## src/rtl/dmem_arbiter_if.sv

```systemverilog
// -----------------------------------------------------------------------------
// dmem_arbiter_if
//
// Bundle of every signal between the data-memory arbiter and its neighbours:
// the CPU data port, the ring NIC port, the single-port memory, and the
// conflict counter.
//
//   slave  modport : the arbiter's view (takes requests and memory read data,
//                    drives grants, stalls, read returns and the memory port)
//   master modport : the surrounding system's view (the opposite directions)
//
// Parameters
//   ADDR_W : address width of all ports
//   DATA_W : data width of all ports
//   CNT_W  : width of the conflict counter
// -----------------------------------------------------------------------------
interface dmem_arbiter_if #(
    parameter int ADDR_W = 32,
    parameter int DATA_W = 64,
    parameter int CNT_W  = 16
);
    // CPU data port (requester 0)
    logic              cpu_memEn;
    logic              cpu_memWrEn;
    logic [ADDR_W-1:0] cpu_addr;
    logic [DATA_W-1:0] cpu_wdata;
    logic [DATA_W-1:0] cpu_rdata;
    logic              cpu_stall;

    // Ring NIC port (requester 1)
    logic              nic_req;
    logic              nic_wrEn;
    logic [ADDR_W-1:0] nic_addr;
    logic [DATA_W-1:0] nic_wdata;
    logic              nic_gnt;
    logic [DATA_W-1:0] nic_rdata;
    logic              nic_rvalid;

    // Single-port data memory
    logic              mem_en;
    logic              mem_wrEn;
    logic [ADDR_W-1:0] mem_addr;
    logic [DATA_W-1:0] mem_wdata;
    logic [DATA_W-1:0] mem_rdata;

    // Performance debug
    logic [CNT_W-1:0]  conflict_cnt;

    modport slave (
        input  cpu_memEn, cpu_memWrEn, cpu_addr, cpu_wdata,
        input  nic_req, nic_wrEn, nic_addr, nic_wdata,
        input  mem_rdata,
        output cpu_rdata, cpu_stall,
        output nic_gnt, nic_rdata, nic_rvalid,
        output mem_en, mem_wrEn, mem_addr, mem_wdata,
        output conflict_cnt
    );

    modport master (
        output cpu_memEn, cpu_memWrEn, cpu_addr, cpu_wdata,
        output nic_req, nic_wrEn, nic_addr, nic_wdata,
        output mem_rdata,
        input  cpu_rdata, cpu_stall,
        input  nic_gnt, nic_rdata, nic_rvalid,
        input  mem_en, mem_wrEn, mem_addr, mem_wdata,
        input  conflict_cnt
    );
endinterface

```

## src/rtl/dmem_arbiter.sv

```systemverilog
// -----------------------------------------------------------------------------
// dmem_arbiter
//
// Shares one single-port data memory between the CPU data port (requester 0)
// and the ring NIC (requester 1). One access is granted per cycle; when both
// request, the one that did not win last time gets the memory, so sustained
// contention alternates strictly. The loser is stalled and must hold its
// request. Read data comes back from the memory one cycle after the grant and
// is steered to whichever requester issued that read. A saturating counter
// records cycles in which both requesters asked for the memory.
//
// Ports
//   clk   : single clock, all state on the rising edge
//   reset : asynchronous, active-low; clears all state and forces every
//           output to 0 while low
//   bus   : dmem_arbiter_if.slave - CPU, NIC and memory signals plus the
//           conflict counter
//
// Parameters must match those of the connected interface instance.
// -----------------------------------------------------------------------------
module dmem_arbiter #(
    parameter int ADDR_W = 32,
    parameter int DATA_W = 64,
    parameter int CNT_W  = 16
) (
    input  logic          clk,
    input  logic          reset,
    dmem_arbiter_if.slave bus
);

    typedef enum logic {
        OWN_CPU = 1'b0,
        OWN_NIC = 1'b1
    } owner_e;

    // -------------------------------------------------------------------------
    // State
    // -------------------------------------------------------------------------
    owner_e            last_q,         last_d;         // last winner
    logic              rd_pend_q,      rd_pend_d;      // read issued last cycle
    owner_e            rd_own_q,       rd_own_d;       // who issued that read
    logic [DATA_W-1:0] cpu_rdata_q,    cpu_rdata_d;    // held CPU load data
    logic [CNT_W-1:0]  conflict_cnt_q, conflict_cnt_d;

    // -------------------------------------------------------------------------
    // Combinational signals
    // -------------------------------------------------------------------------
    logic              cpu_req;
    logic              nic_req;
    logic              any_gnt;
    owner_e            winner;
    logic              gnt_wr;
    logic [ADDR_W-1:0] gnt_addr;
    logic [DATA_W-1:0] gnt_wdata;
    logic              rtn_cpu;
    logic              rtn_nic;

    // Requests are masked while reset is low so that no grant, stall or memory
    // enable can escape during reset, whatever the requesters are driving.
    assign cpu_req = bus.cpu_memEn & reset;
    assign nic_req = bus.nic_req   & reset;

    // -------------------------------------------------------------------------
    // Round-robin arbitration
    // -------------------------------------------------------------------------
    // NOTE: every signal assigned in an always_comb gets a default at the top
    // of the block; a path that leaves one unassigned would infer a latch.
    always_comb begin
        any_gnt = 1'b0;
        winner  = OWN_CPU;
        case ({cpu_req, nic_req})
            2'b10: begin
                any_gnt = 1'b1;
                winner  = OWN_CPU;
            end
            2'b01: begin
                any_gnt = 1'b1;
                winner  = OWN_NIC;
            end
            2'b11: begin
                // Whoever did not win last time goes now.
                any_gnt = 1'b1;
                winner  = (last_q == OWN_CPU) ? OWN_NIC : OWN_CPU;
            end
            default: begin
                any_gnt = 1'b0;
                winner  = OWN_CPU;
            end
        endcase
    end

    // -------------------------------------------------------------------------
    // Memory-port mux: the winner's command, or all zeros when idle
    // -------------------------------------------------------------------------
    always_comb begin
        gnt_wr    = 1'b0;
        gnt_addr  = '0;
        gnt_wdata = '0;
        if (any_gnt) begin
            if (winner == OWN_CPU) begin
                gnt_wr    = bus.cpu_memWrEn;
                gnt_addr  = bus.cpu_addr;
                gnt_wdata = bus.cpu_wdata;
            end else begin
                gnt_wr    = bus.nic_wrEn;
                gnt_addr  = bus.nic_addr;
                gnt_wdata = bus.nic_wdata;
            end
        end
    end

    // A return cycle is the cycle after a granted read; routing depends only
    // on who issued it, not on who is being granted now.
    assign rtn_cpu = rd_pend_q & (rd_own_q == OWN_CPU);
    assign rtn_nic = rd_pend_q & (rd_own_q == OWN_NIC);

    // -------------------------------------------------------------------------
    // Next-state logic
    // -------------------------------------------------------------------------
    always_comb begin
        last_d         = last_q;
        rd_pend_d      = 1'b0;
        rd_own_d       = rd_own_q;
        cpu_rdata_d    = cpu_rdata_q;
        conflict_cnt_d = conflict_cnt_q;

        if (any_gnt) begin
            last_d = winner;
        end

        // Writes and idle cycles leave nothing to return next cycle.
        if (any_gnt && !gnt_wr) begin
            rd_pend_d = 1'b1;
            rd_own_d  = winner;
        end

        // Hold the CPU's load data after its return cycle so it stays valid
        // however long the CPU takes to consume it.
        if (rtn_cpu) begin
            cpu_rdata_d = bus.mem_rdata;
        end

        if (cpu_req && nic_req && (conflict_cnt_q != {CNT_W{1'b1}})) begin
            conflict_cnt_d = conflict_cnt_q + CNT_W'(1);
        end
    end

    // -------------------------------------------------------------------------
    // State registers
    // -------------------------------------------------------------------------
    // NOTE: sequential state uses non-blocking assignments so every register
    // samples the values from before the edge, independent of statement order.
    always_ff @(posedge clk or negedge reset) begin
        if (!reset) begin
            // last_q starts at NIC so the first conflict after reset goes to
            // the CPU.
            last_q         <= OWN_NIC;
            rd_pend_q      <= 1'b0;
            rd_own_q       <= OWN_CPU;
            cpu_rdata_q    <= '0;
            conflict_cnt_q <= '0;
        end else begin
            last_q         <= last_d;
            rd_pend_q      <= rd_pend_d;
            rd_own_q       <= rd_own_d;
            cpu_rdata_q    <= cpu_rdata_d;
            conflict_cnt_q <= conflict_cnt_d;
        end
    end

    // -------------------------------------------------------------------------
    // Outputs
    // -------------------------------------------------------------------------
    assign bus.mem_en    = any_gnt;
    assign bus.mem_wrEn  = gnt_wr;
    assign bus.mem_addr  = gnt_addr;
    assign bus.mem_wdata = gnt_wdata;

    // A masked request is never granted, so both are 0 while reset is low.
    assign bus.cpu_stall = cpu_req & (winner != OWN_CPU);
    assign bus.nic_gnt   = nic_req & (winner == OWN_NIC);

    // Return-cycle data bypasses the holding register so loads see data with
    // exactly one cycle of latency.
    assign bus.cpu_rdata  = rtn_cpu ? bus.mem_rdata : cpu_rdata_q;
    assign bus.nic_rvalid = rtn_nic;
    assign bus.nic_rdata  = reset ? bus.mem_rdata : '0;

    assign bus.conflict_cnt = conflict_cnt_q;

endmodule

```

## src/flat_wrapper.sv

```systemverilog
// flat-port wrapper written by rule: the top's interface ports become plain ports
module dmem_arbiter_flat 
#(
    parameter int ADDR_W = 32,
    parameter int DATA_W = 64,
    parameter int CNT_W  = 16
)
  (clk, reset, bus_cpu_memEn, bus_cpu_memWrEn, bus_cpu_addr, bus_cpu_wdata, bus_nic_req, bus_nic_wrEn, bus_nic_addr, bus_nic_wdata, bus_mem_rdata, bus_cpu_rdata, bus_cpu_stall, bus_nic_gnt, bus_nic_rdata, bus_nic_rvalid, bus_mem_en, bus_mem_wrEn, bus_mem_addr, bus_mem_wdata, bus_conflict_cnt);
  dmem_arbiter_if #(.ADDR_W(ADDR_W), .DATA_W(DATA_W), .CNT_W(CNT_W)) bus_i ();
  input  logic clk;
  input  logic reset;
  input wire logic [$bits(bus_i.cpu_memEn)-1:0] bus_cpu_memEn;
  input wire logic [$bits(bus_i.cpu_memWrEn)-1:0] bus_cpu_memWrEn;
  input wire logic [$bits(bus_i.cpu_addr)-1:0] bus_cpu_addr;
  input wire logic [$bits(bus_i.cpu_wdata)-1:0] bus_cpu_wdata;
  input wire logic [$bits(bus_i.nic_req)-1:0] bus_nic_req;
  input wire logic [$bits(bus_i.nic_wrEn)-1:0] bus_nic_wrEn;
  input wire logic [$bits(bus_i.nic_addr)-1:0] bus_nic_addr;
  input wire logic [$bits(bus_i.nic_wdata)-1:0] bus_nic_wdata;
  input wire logic [$bits(bus_i.mem_rdata)-1:0] bus_mem_rdata;
  output wire logic [$bits(bus_i.cpu_rdata)-1:0] bus_cpu_rdata;
  output wire logic [$bits(bus_i.cpu_stall)-1:0] bus_cpu_stall;
  output wire logic [$bits(bus_i.nic_gnt)-1:0] bus_nic_gnt;
  output wire logic [$bits(bus_i.nic_rdata)-1:0] bus_nic_rdata;
  output wire logic [$bits(bus_i.nic_rvalid)-1:0] bus_nic_rvalid;
  output wire logic [$bits(bus_i.mem_en)-1:0] bus_mem_en;
  output wire logic [$bits(bus_i.mem_wrEn)-1:0] bus_mem_wrEn;
  output wire logic [$bits(bus_i.mem_addr)-1:0] bus_mem_addr;
  output wire logic [$bits(bus_i.mem_wdata)-1:0] bus_mem_wdata;
  output wire logic [$bits(bus_i.conflict_cnt)-1:0] bus_conflict_cnt;
  assign bus_i.cpu_memEn = bus_cpu_memEn;
  assign bus_i.cpu_memWrEn = bus_cpu_memWrEn;
  assign bus_i.cpu_addr = bus_cpu_addr;
  assign bus_i.cpu_wdata = bus_cpu_wdata;
  assign bus_i.nic_req = bus_nic_req;
  assign bus_i.nic_wrEn = bus_nic_wrEn;
  assign bus_i.nic_addr = bus_nic_addr;
  assign bus_i.nic_wdata = bus_nic_wdata;
  assign bus_i.mem_rdata = bus_mem_rdata;
  assign bus_cpu_rdata = bus_i.cpu_rdata;
  assign bus_cpu_stall = bus_i.cpu_stall;
  assign bus_nic_gnt = bus_i.nic_gnt;
  assign bus_nic_rdata = bus_i.nic_rdata;
  assign bus_nic_rvalid = bus_i.nic_rvalid;
  assign bus_mem_en = bus_i.mem_en;
  assign bus_mem_wrEn = bus_i.mem_wrEn;
  assign bus_mem_addr = bus_i.mem_addr;
  assign bus_mem_wdata = bus_i.mem_wdata;
  assign bus_conflict_cnt = bus_i.conflict_cnt;
  dmem_arbiter #(.ADDR_W(ADDR_W), .DATA_W(DATA_W), .CNT_W(CNT_W)) u_core (.clk(clk), .reset(reset), .bus(bus_i));
endmodule
```

## config.mk

```make
export PLATFORM = asap7
export DESIGN_NAME = dmem_arbiter_flat
export DESIGN_NICKNAME = d
export VERILOG_FILES = /design/src/rtl/dmem_arbiter_if.sv /design/src/rtl/dmem_arbiter.sv /design/src/flat_wrapper.sv
export SDC_FILE = /design/constraint.sdc
export NUM_CORES = 1
export LEC_CHECK = 0
export BUFFER_PORTS_ARGS = -buffer_cell BUFx4_ASAP7_75t_R
export CAP_MARGIN = 10
export CORE_MARGIN = 1.5
export CORE_UTILIZATION = 43
export CORNER = TC
export DETAILED_ROUTE_END_ITERATION = 7
export PLACE_DENSITY = 0.83
export SLEW_MARGIN = 15
export SYNTH_ARGS = -nofsm -noshare
export SYNTH_HDL_FRONTEND = slang
export SYNTH_SLANG_ARGS = --single-unit
```

## constraint.sdc

```tcl
# times in ps, capacitances in fF
create_clock -name clk -period 320 [get_ports clk]
set_input_delay 32 -clock clk [delete_from_list [all_inputs] [get_ports clk]]
set_output_delay 32 -clock clk [all_outputs]
set_load 2 [all_outputs]
```

Yosys cells after proc, flatten, opt, wreduce, memory -nomap -nowiden --
Index checks and enable logic that the tools add are counted.
Operators by class: add/subtract/negate cells 1, eq/ne operators 4, muxes and demuxes 12, bitwise gates (word level) 7, reductions and logical operators 5
Operators by type and width (count):
- 2-to-1 mux 64 bit | 4
- 2-to-1 mux 32 bit | 2
- adder 16 x 1 -> 16 bit, second input constant | 1
- != test 16 bit, second input constant | 1
- bitwise AND 1 bit | 6
- 2-to-1 mux 1 bit | 5
- == test 2 bit, second input constant | 2
- logical AND 1 bit | 3
- OR reduction 3 bit | 1
- == test 2 x 1 -> 1 bit, second input constant | 1
- one-hot mux 1 bit (2 select lines) | 1
- zero test 1 bit | 1
- NOT 1 bit | 1
Storage, ports and cells: bits in registers 83, output and inout port bits 245, word-level logic and storage cells 34

Logic depth before layout (Yosys ltp) --
depth after elaboration 8, mapped depth 8, depth with buffers taken out 5

Worst setup path before layout --
OpenSTA, ideal clock, no wires.
path type flip-flop to flip-flop, start point register u_core.conflict_cnt_q[5] (netlist: u_core.bus.conflict_cnt[5]), end point register u_core.conflict_cnt_q[8] (netlist: u_core.bus.conflict_cnt[8]), library setup time 28.3 ps, arrival time 239.3 ps, data required time 291.7 ps, slack 52.4 ps, stages on the path, launching flop included 6, path buffers 1, period minus slack after synthesis 267.6 ps, cells stage by stage DFFASRHQNx1 > OR4x2 > OR4x1 > BUFx6f > AND3x2 > XNOR2x1
Between the ends: cells in the longest elaborated chain, start to end 2
RTL lines:
- start: declaration | line dmem_arbiter.sv:43 | logic [CNT_W-1:0] conflict_cnt_q, conflict_cnt_d;
- start signal: assignment | line dmem_arbiter.sv:167 | conflict_cnt_q <= conflict_cnt_d;
- branches (longest 2 deep; another with adder 16 x 1 -> 16 bit)
Several ways; the timed one is not identified. A chain may end at the register's enable or synchronous reset.

Final worst setup path --
start point register u_core.last_q, end point output port bus_mem_addr[3]
Between the ends: cells in the longest elaborated chain, start to end 4
RTL lines:
- start: declaration | line dmem_arbiter.sv:39 | owner_e last_q, last_d;
- start signal: assignment | line dmem_arbiter.sv:163 | last_q <= last_d;
- 2-to-1 mux 1 bit | line dmem_arbiter.sv:83 | winner = (last_q == OWN_CPU) ? OWN_NIC : OWN_CPU;
- one-hot mux 1 bit (2 select lines) | line dmem_arbiter.sv:71 | case ({cpu_req, nic_req})
- 2-to-1 mux 32 bit | line dmem_arbiter.sv:100 | if (winner == OWN_CPU) begin
- 2-to-1 mux 32 bit | line dmem_arbiter.sv:99 | if (any_gnt) begin
- end: declaration | line flat_wrapper.sv:28 | output wire logic [$bits(bus_i.mem_addr)-1:0] bus_mem_addr;
No other way between the ends.

==> summary.txt <==
Run status
  • Run status: finished with violations
  • Violated checks: setup timing

Die
  • Initial Util: 44.00%
  • Placement row count: 52
  • Core ar.: 200.2 µm²
  • Boundary Pins: 507
  • Floorplan die height: 17.31 µm
  • Die span in x: 17.31 µm
  • Die Area: 299.6 µm²

Yosys
  • Count of unique library cells instantiated by Yosys: 31
  • Cell area after synthesis: 88.06 µm²
  • Synthesized area divided by synthesized cell count: 0.1262 µm²
  • Cells after Synth: 698
  • #FFs+latches synth: 83
  • Register area share after synthesis: 35.73%
  • Synth warnings: 1
  • Asr flop ratio synth: 100.0%
  • Most common flop cell mapped by yosys: DFFASRHQNx1_ASAP7_75t_R

Critical path
  • Category of the critical setup timing path: reg -> out
  • Required arrival time at the worst endpoint: 288 ps
  • Largest driver fanout on the critical path: 6
  • Crit. End Element: output pin
  • Critical Path Source Type: register
  • Arrival time of data at the critical path endpoint: 301 ps

Clock network
  • Number of H-tree branching levels: 3
  • Clock sinks: 83
  • Skew-Pair Late Insertion Delay: 67 ps
  • Post-CTS clock slew at the launch and capture registers of the worst setup and hold paths: 26 ps
  • TritonCTS clock tree: built
  • Buffer cell driving the clock tree root: BUFx4_ASAP7_75t_R
  • Total CTS buffers: 9
  • Buffers from clock root to sink, at most: 2

Finish
  • Final std cells w/o fill: 1511
  • Post-layout nets: 1664
  • Layout Cell Area excl Fill: 173.1 µm²
  • Sequential standard cell area: 31.46 µm²
  • Fraction of the core area covered by cells at the end of the flow: 86.50%
  • Synthesis-to-finish area growth: 96.61%
  • Number of filler instances in the final layout: 714
  • Number of diodes: 0
  • Share of layout cells above drive strength 1: 80.53%
  • Multi-input gate area in the final layout: 55.71 µm²

Global route
  • GRT M4 Usage: 12.28%
  • Global-route track usage on M3: 24.59%
  • Total routing usage reported by global routing: 13.94%
  • Via count of the first global-routing pass: 8468
  • Sum of overflow across all layers after global routing: 0
  • M2 track demand over resource: 24.32%
  • Global route hottest layer: M3
  • First-pass GRT wire length: 5160 µm
  • Largest net degree at the start of global routing: 147

Routing
  • Average via count per standard cell: 6.693
  • Post-detailed-route wirelength per cell: 2.899 µm
  • Routed via count: 10110
  • Number of iterations in the first detailed-routing pass: 4
  • DRC viols: 0
  • Violation count after the first detailed-route iteration: 191
  • WL final: 4380 µm
  • Count of antenna-violating nets left after detailed routing: 0

Timing
  • Final hold violation count: 0
  • Worst Max-Slew Pin Slew: 132.9 ps
  • Share of the cycle needed by the critical path after routing: 104.1%
  • Setup repair after global routing missed its margin: yes
  • Worst Setup Slack, final: -13.27 ps
  • Fin Clk Skew: 6.299 ps
  • Post-route minimum period: 333.3 ps
  • Slew Viols, Final: 0
  • Achievable frequency: 3001 MHz
  • Number of endpoints failing setup at the final stage: 108
  • Max transition margin: 58.46%

Place
  • DP Cell Count: 1351
  • Routability-driven placement congestion ratio: 0.6251
  • Standard cell area after detailed placement: 144.4 µm²
  • Worst Setup Slack post-DPL: 16.37 ps
  • Post-detail-place hpwl: 2933 µm
  • Total of buffers placed on input and output ports: 506

Pwr
  • Maximum ir drop on the vdd rail: 5.161 mV
  • Leakage dissipation: 192.2 nW
  • Power Dens Cells: 10310 nW/µm²

Worst hold path
  • Worst hold-check path type: in -> async

Flow run
  • Max capacitance violation total: 0
[critical path: stages, from the launching register on]
cell                     delay, ps
DFFASRHQNx1_ASAP7_75t_R         69
OAI21x1_ASAP7_75t_R             29
INVx3_ASAP7_75t_R               23
BUFx6f_ASAP7_75t_R              27
BUFx12f_ASAP7_75t_R             21
AND2x2_ASAP7_75t_R              20
OA21x2_ASAP7_75t_R              25
BUFx6f_ASAP7_75t_R              19
[area by class of cell]
class,instances,area share [%]
Multi-Input combinational cell,537,32.18
Sequential cell,83,18.17
Clock inverter,6,0.4632
Tie cell,83,2.097
Clock buffer,10,0.5726
Inverter,22,0.5895
Timing Repair Buffer,666,44.18
Tap cell,104,1.752
[Yosys cell counts, types with 2 or more instances]
cell type                count  area, µm²
INVx1_ASAP7_75t_R           20     0.8748
AOI21x1_ASAP7_75t_R          3     0.3499
BUFx2_ASAP7_75t_R           50      3.645
NOR2x1_ASAP7_75t_R           6     0.5249
DFFASRHQNx1_ASAP7_75t_R     83      31.46
NAND2x1_ASAP7_75t_R         65      5.686
XNOR2x2_ASAP7_75t_R          3     0.4811
AND3x1_ASAP7_75t_R           3     0.2624
AND2x2_ASAP7_75t_R         258      22.57
OAI21x1_ASAP7_75t_R          2     0.2333
INVx2_ASAP7_75t_R            2     0.1166
OR4x2_ASAP7_75t_R            4     0.4666
XNOR2x1_ASAP7_75t_R          9      1.575
OA21x2_ASAP7_75t_R         161      16.43
AND4x2_ASAP7_75t_R           5     0.5832
AND3x2_ASAP7_75t_R           5     0.5103
BUFx3_ASAP7_75t_R            3     0.2624
OR4x1_ASAP7_75t_R            2     0.2041
AND5x1_ASAP7_75t_R           2     0.2333
[what timing repair did]
action	in CTS	in global routing
setup buffers	4	35
gates resized for setup	21	372
pin swaps	2	56
endpoints found under the setup margin	161	161
hold buffers	70	0
gates cloned	5	31
hold endpoints to repair	67	0
[cell families (layout without fill, tap and decap cells)]
kind of cell           after synthesis  in the layout  share of synthesized area, %
other                                1             83                       0.04967
AO/OA/AOI/OAI                      171            171                         20.18
flip-flops                          83             83                         35.73
XOR/XNOR                            12             12                         2.334
buffers and inverters               77            704                         5.861
AND/OR/NAND/NOR                    354            354                         35.84
[state kept, by name (all words and copies together) (netlist names)]
| register | count |
|---|---|
| u_core.bus.conflict_cnt | 16 |
| u_core.rd_own_q | 1 |
| u_core.last_q | 1 |
| u_core.rd_pend_q | 1 |
| u_core.cpu_rdata_q | 64 |
[through the flow]
stage	total power [mW]	setup TNS, ps	hold slack (ps)
after floorplan	0.9730	0	5.332
after CTS	1.590	-1260	10.26
final	1.785	-918.4	10.15
after global routing	1.828	-2164	7.750
after detailed placement	1.386	0	33.78
after global placement	1.378	0	33.56
[path summary, 6_finish.rpt]
path	to	startpoint	cells after the start	slack, ps
setup / recovery	bus_mem_addr[3]	u_core.last_q	7	-13
min in group clk	u_core.rd_pend_q	bus_cpu_memWrEn	3	11
hold reg to reg	u_core.bus.conflict_cnt[2]	u_core.bus.conflict_cnt[2]	1	62
hold / removal	u_core.bus.conflict_cnt[5]	reset	3	10
max in group asynchronous	u_core.cpu_rdata_q[2]	reset	4	186
setup reg to reg	u_core.bus.conflict_cnt[3]	u_core.bus.conflict_cnt[7]	4	7
[per-layer routing]
metal	share of wire, %	routed length [µm]
M5	9.1	397
M2	27	1168
M3	45	1987
M4	19	827
M6	0	0
M7	0	0
[report_power, final]
group | switching, mW | internal (mW) | leakage [nW]
clock | 0.120 | 0.0649 | 1.87
sequential | 0.0679 | 0.446 | 15.6
combinational | 0.438 | 0.649 | 175
[cell usage in the layout (no fill, tap or decap), drive strengths merged]
cell,n
BUF,676
AND2,258
OA21,161
DFFASRHQN,83
TIEHI,83
NAND2,65
INV,27
XNOR2,12
AND3,8
NOR2,6
OR4,6
AND4,5
AOI21,3
OAI21,2
AND5,2
OA211,1
AO21,1
AOI211,1
NAND3,1
NOR3,1
OR3,1
OR5,1
OAI22,1
AO31,1
CKINVDC,1
Power figures use the tool's default switching activity.
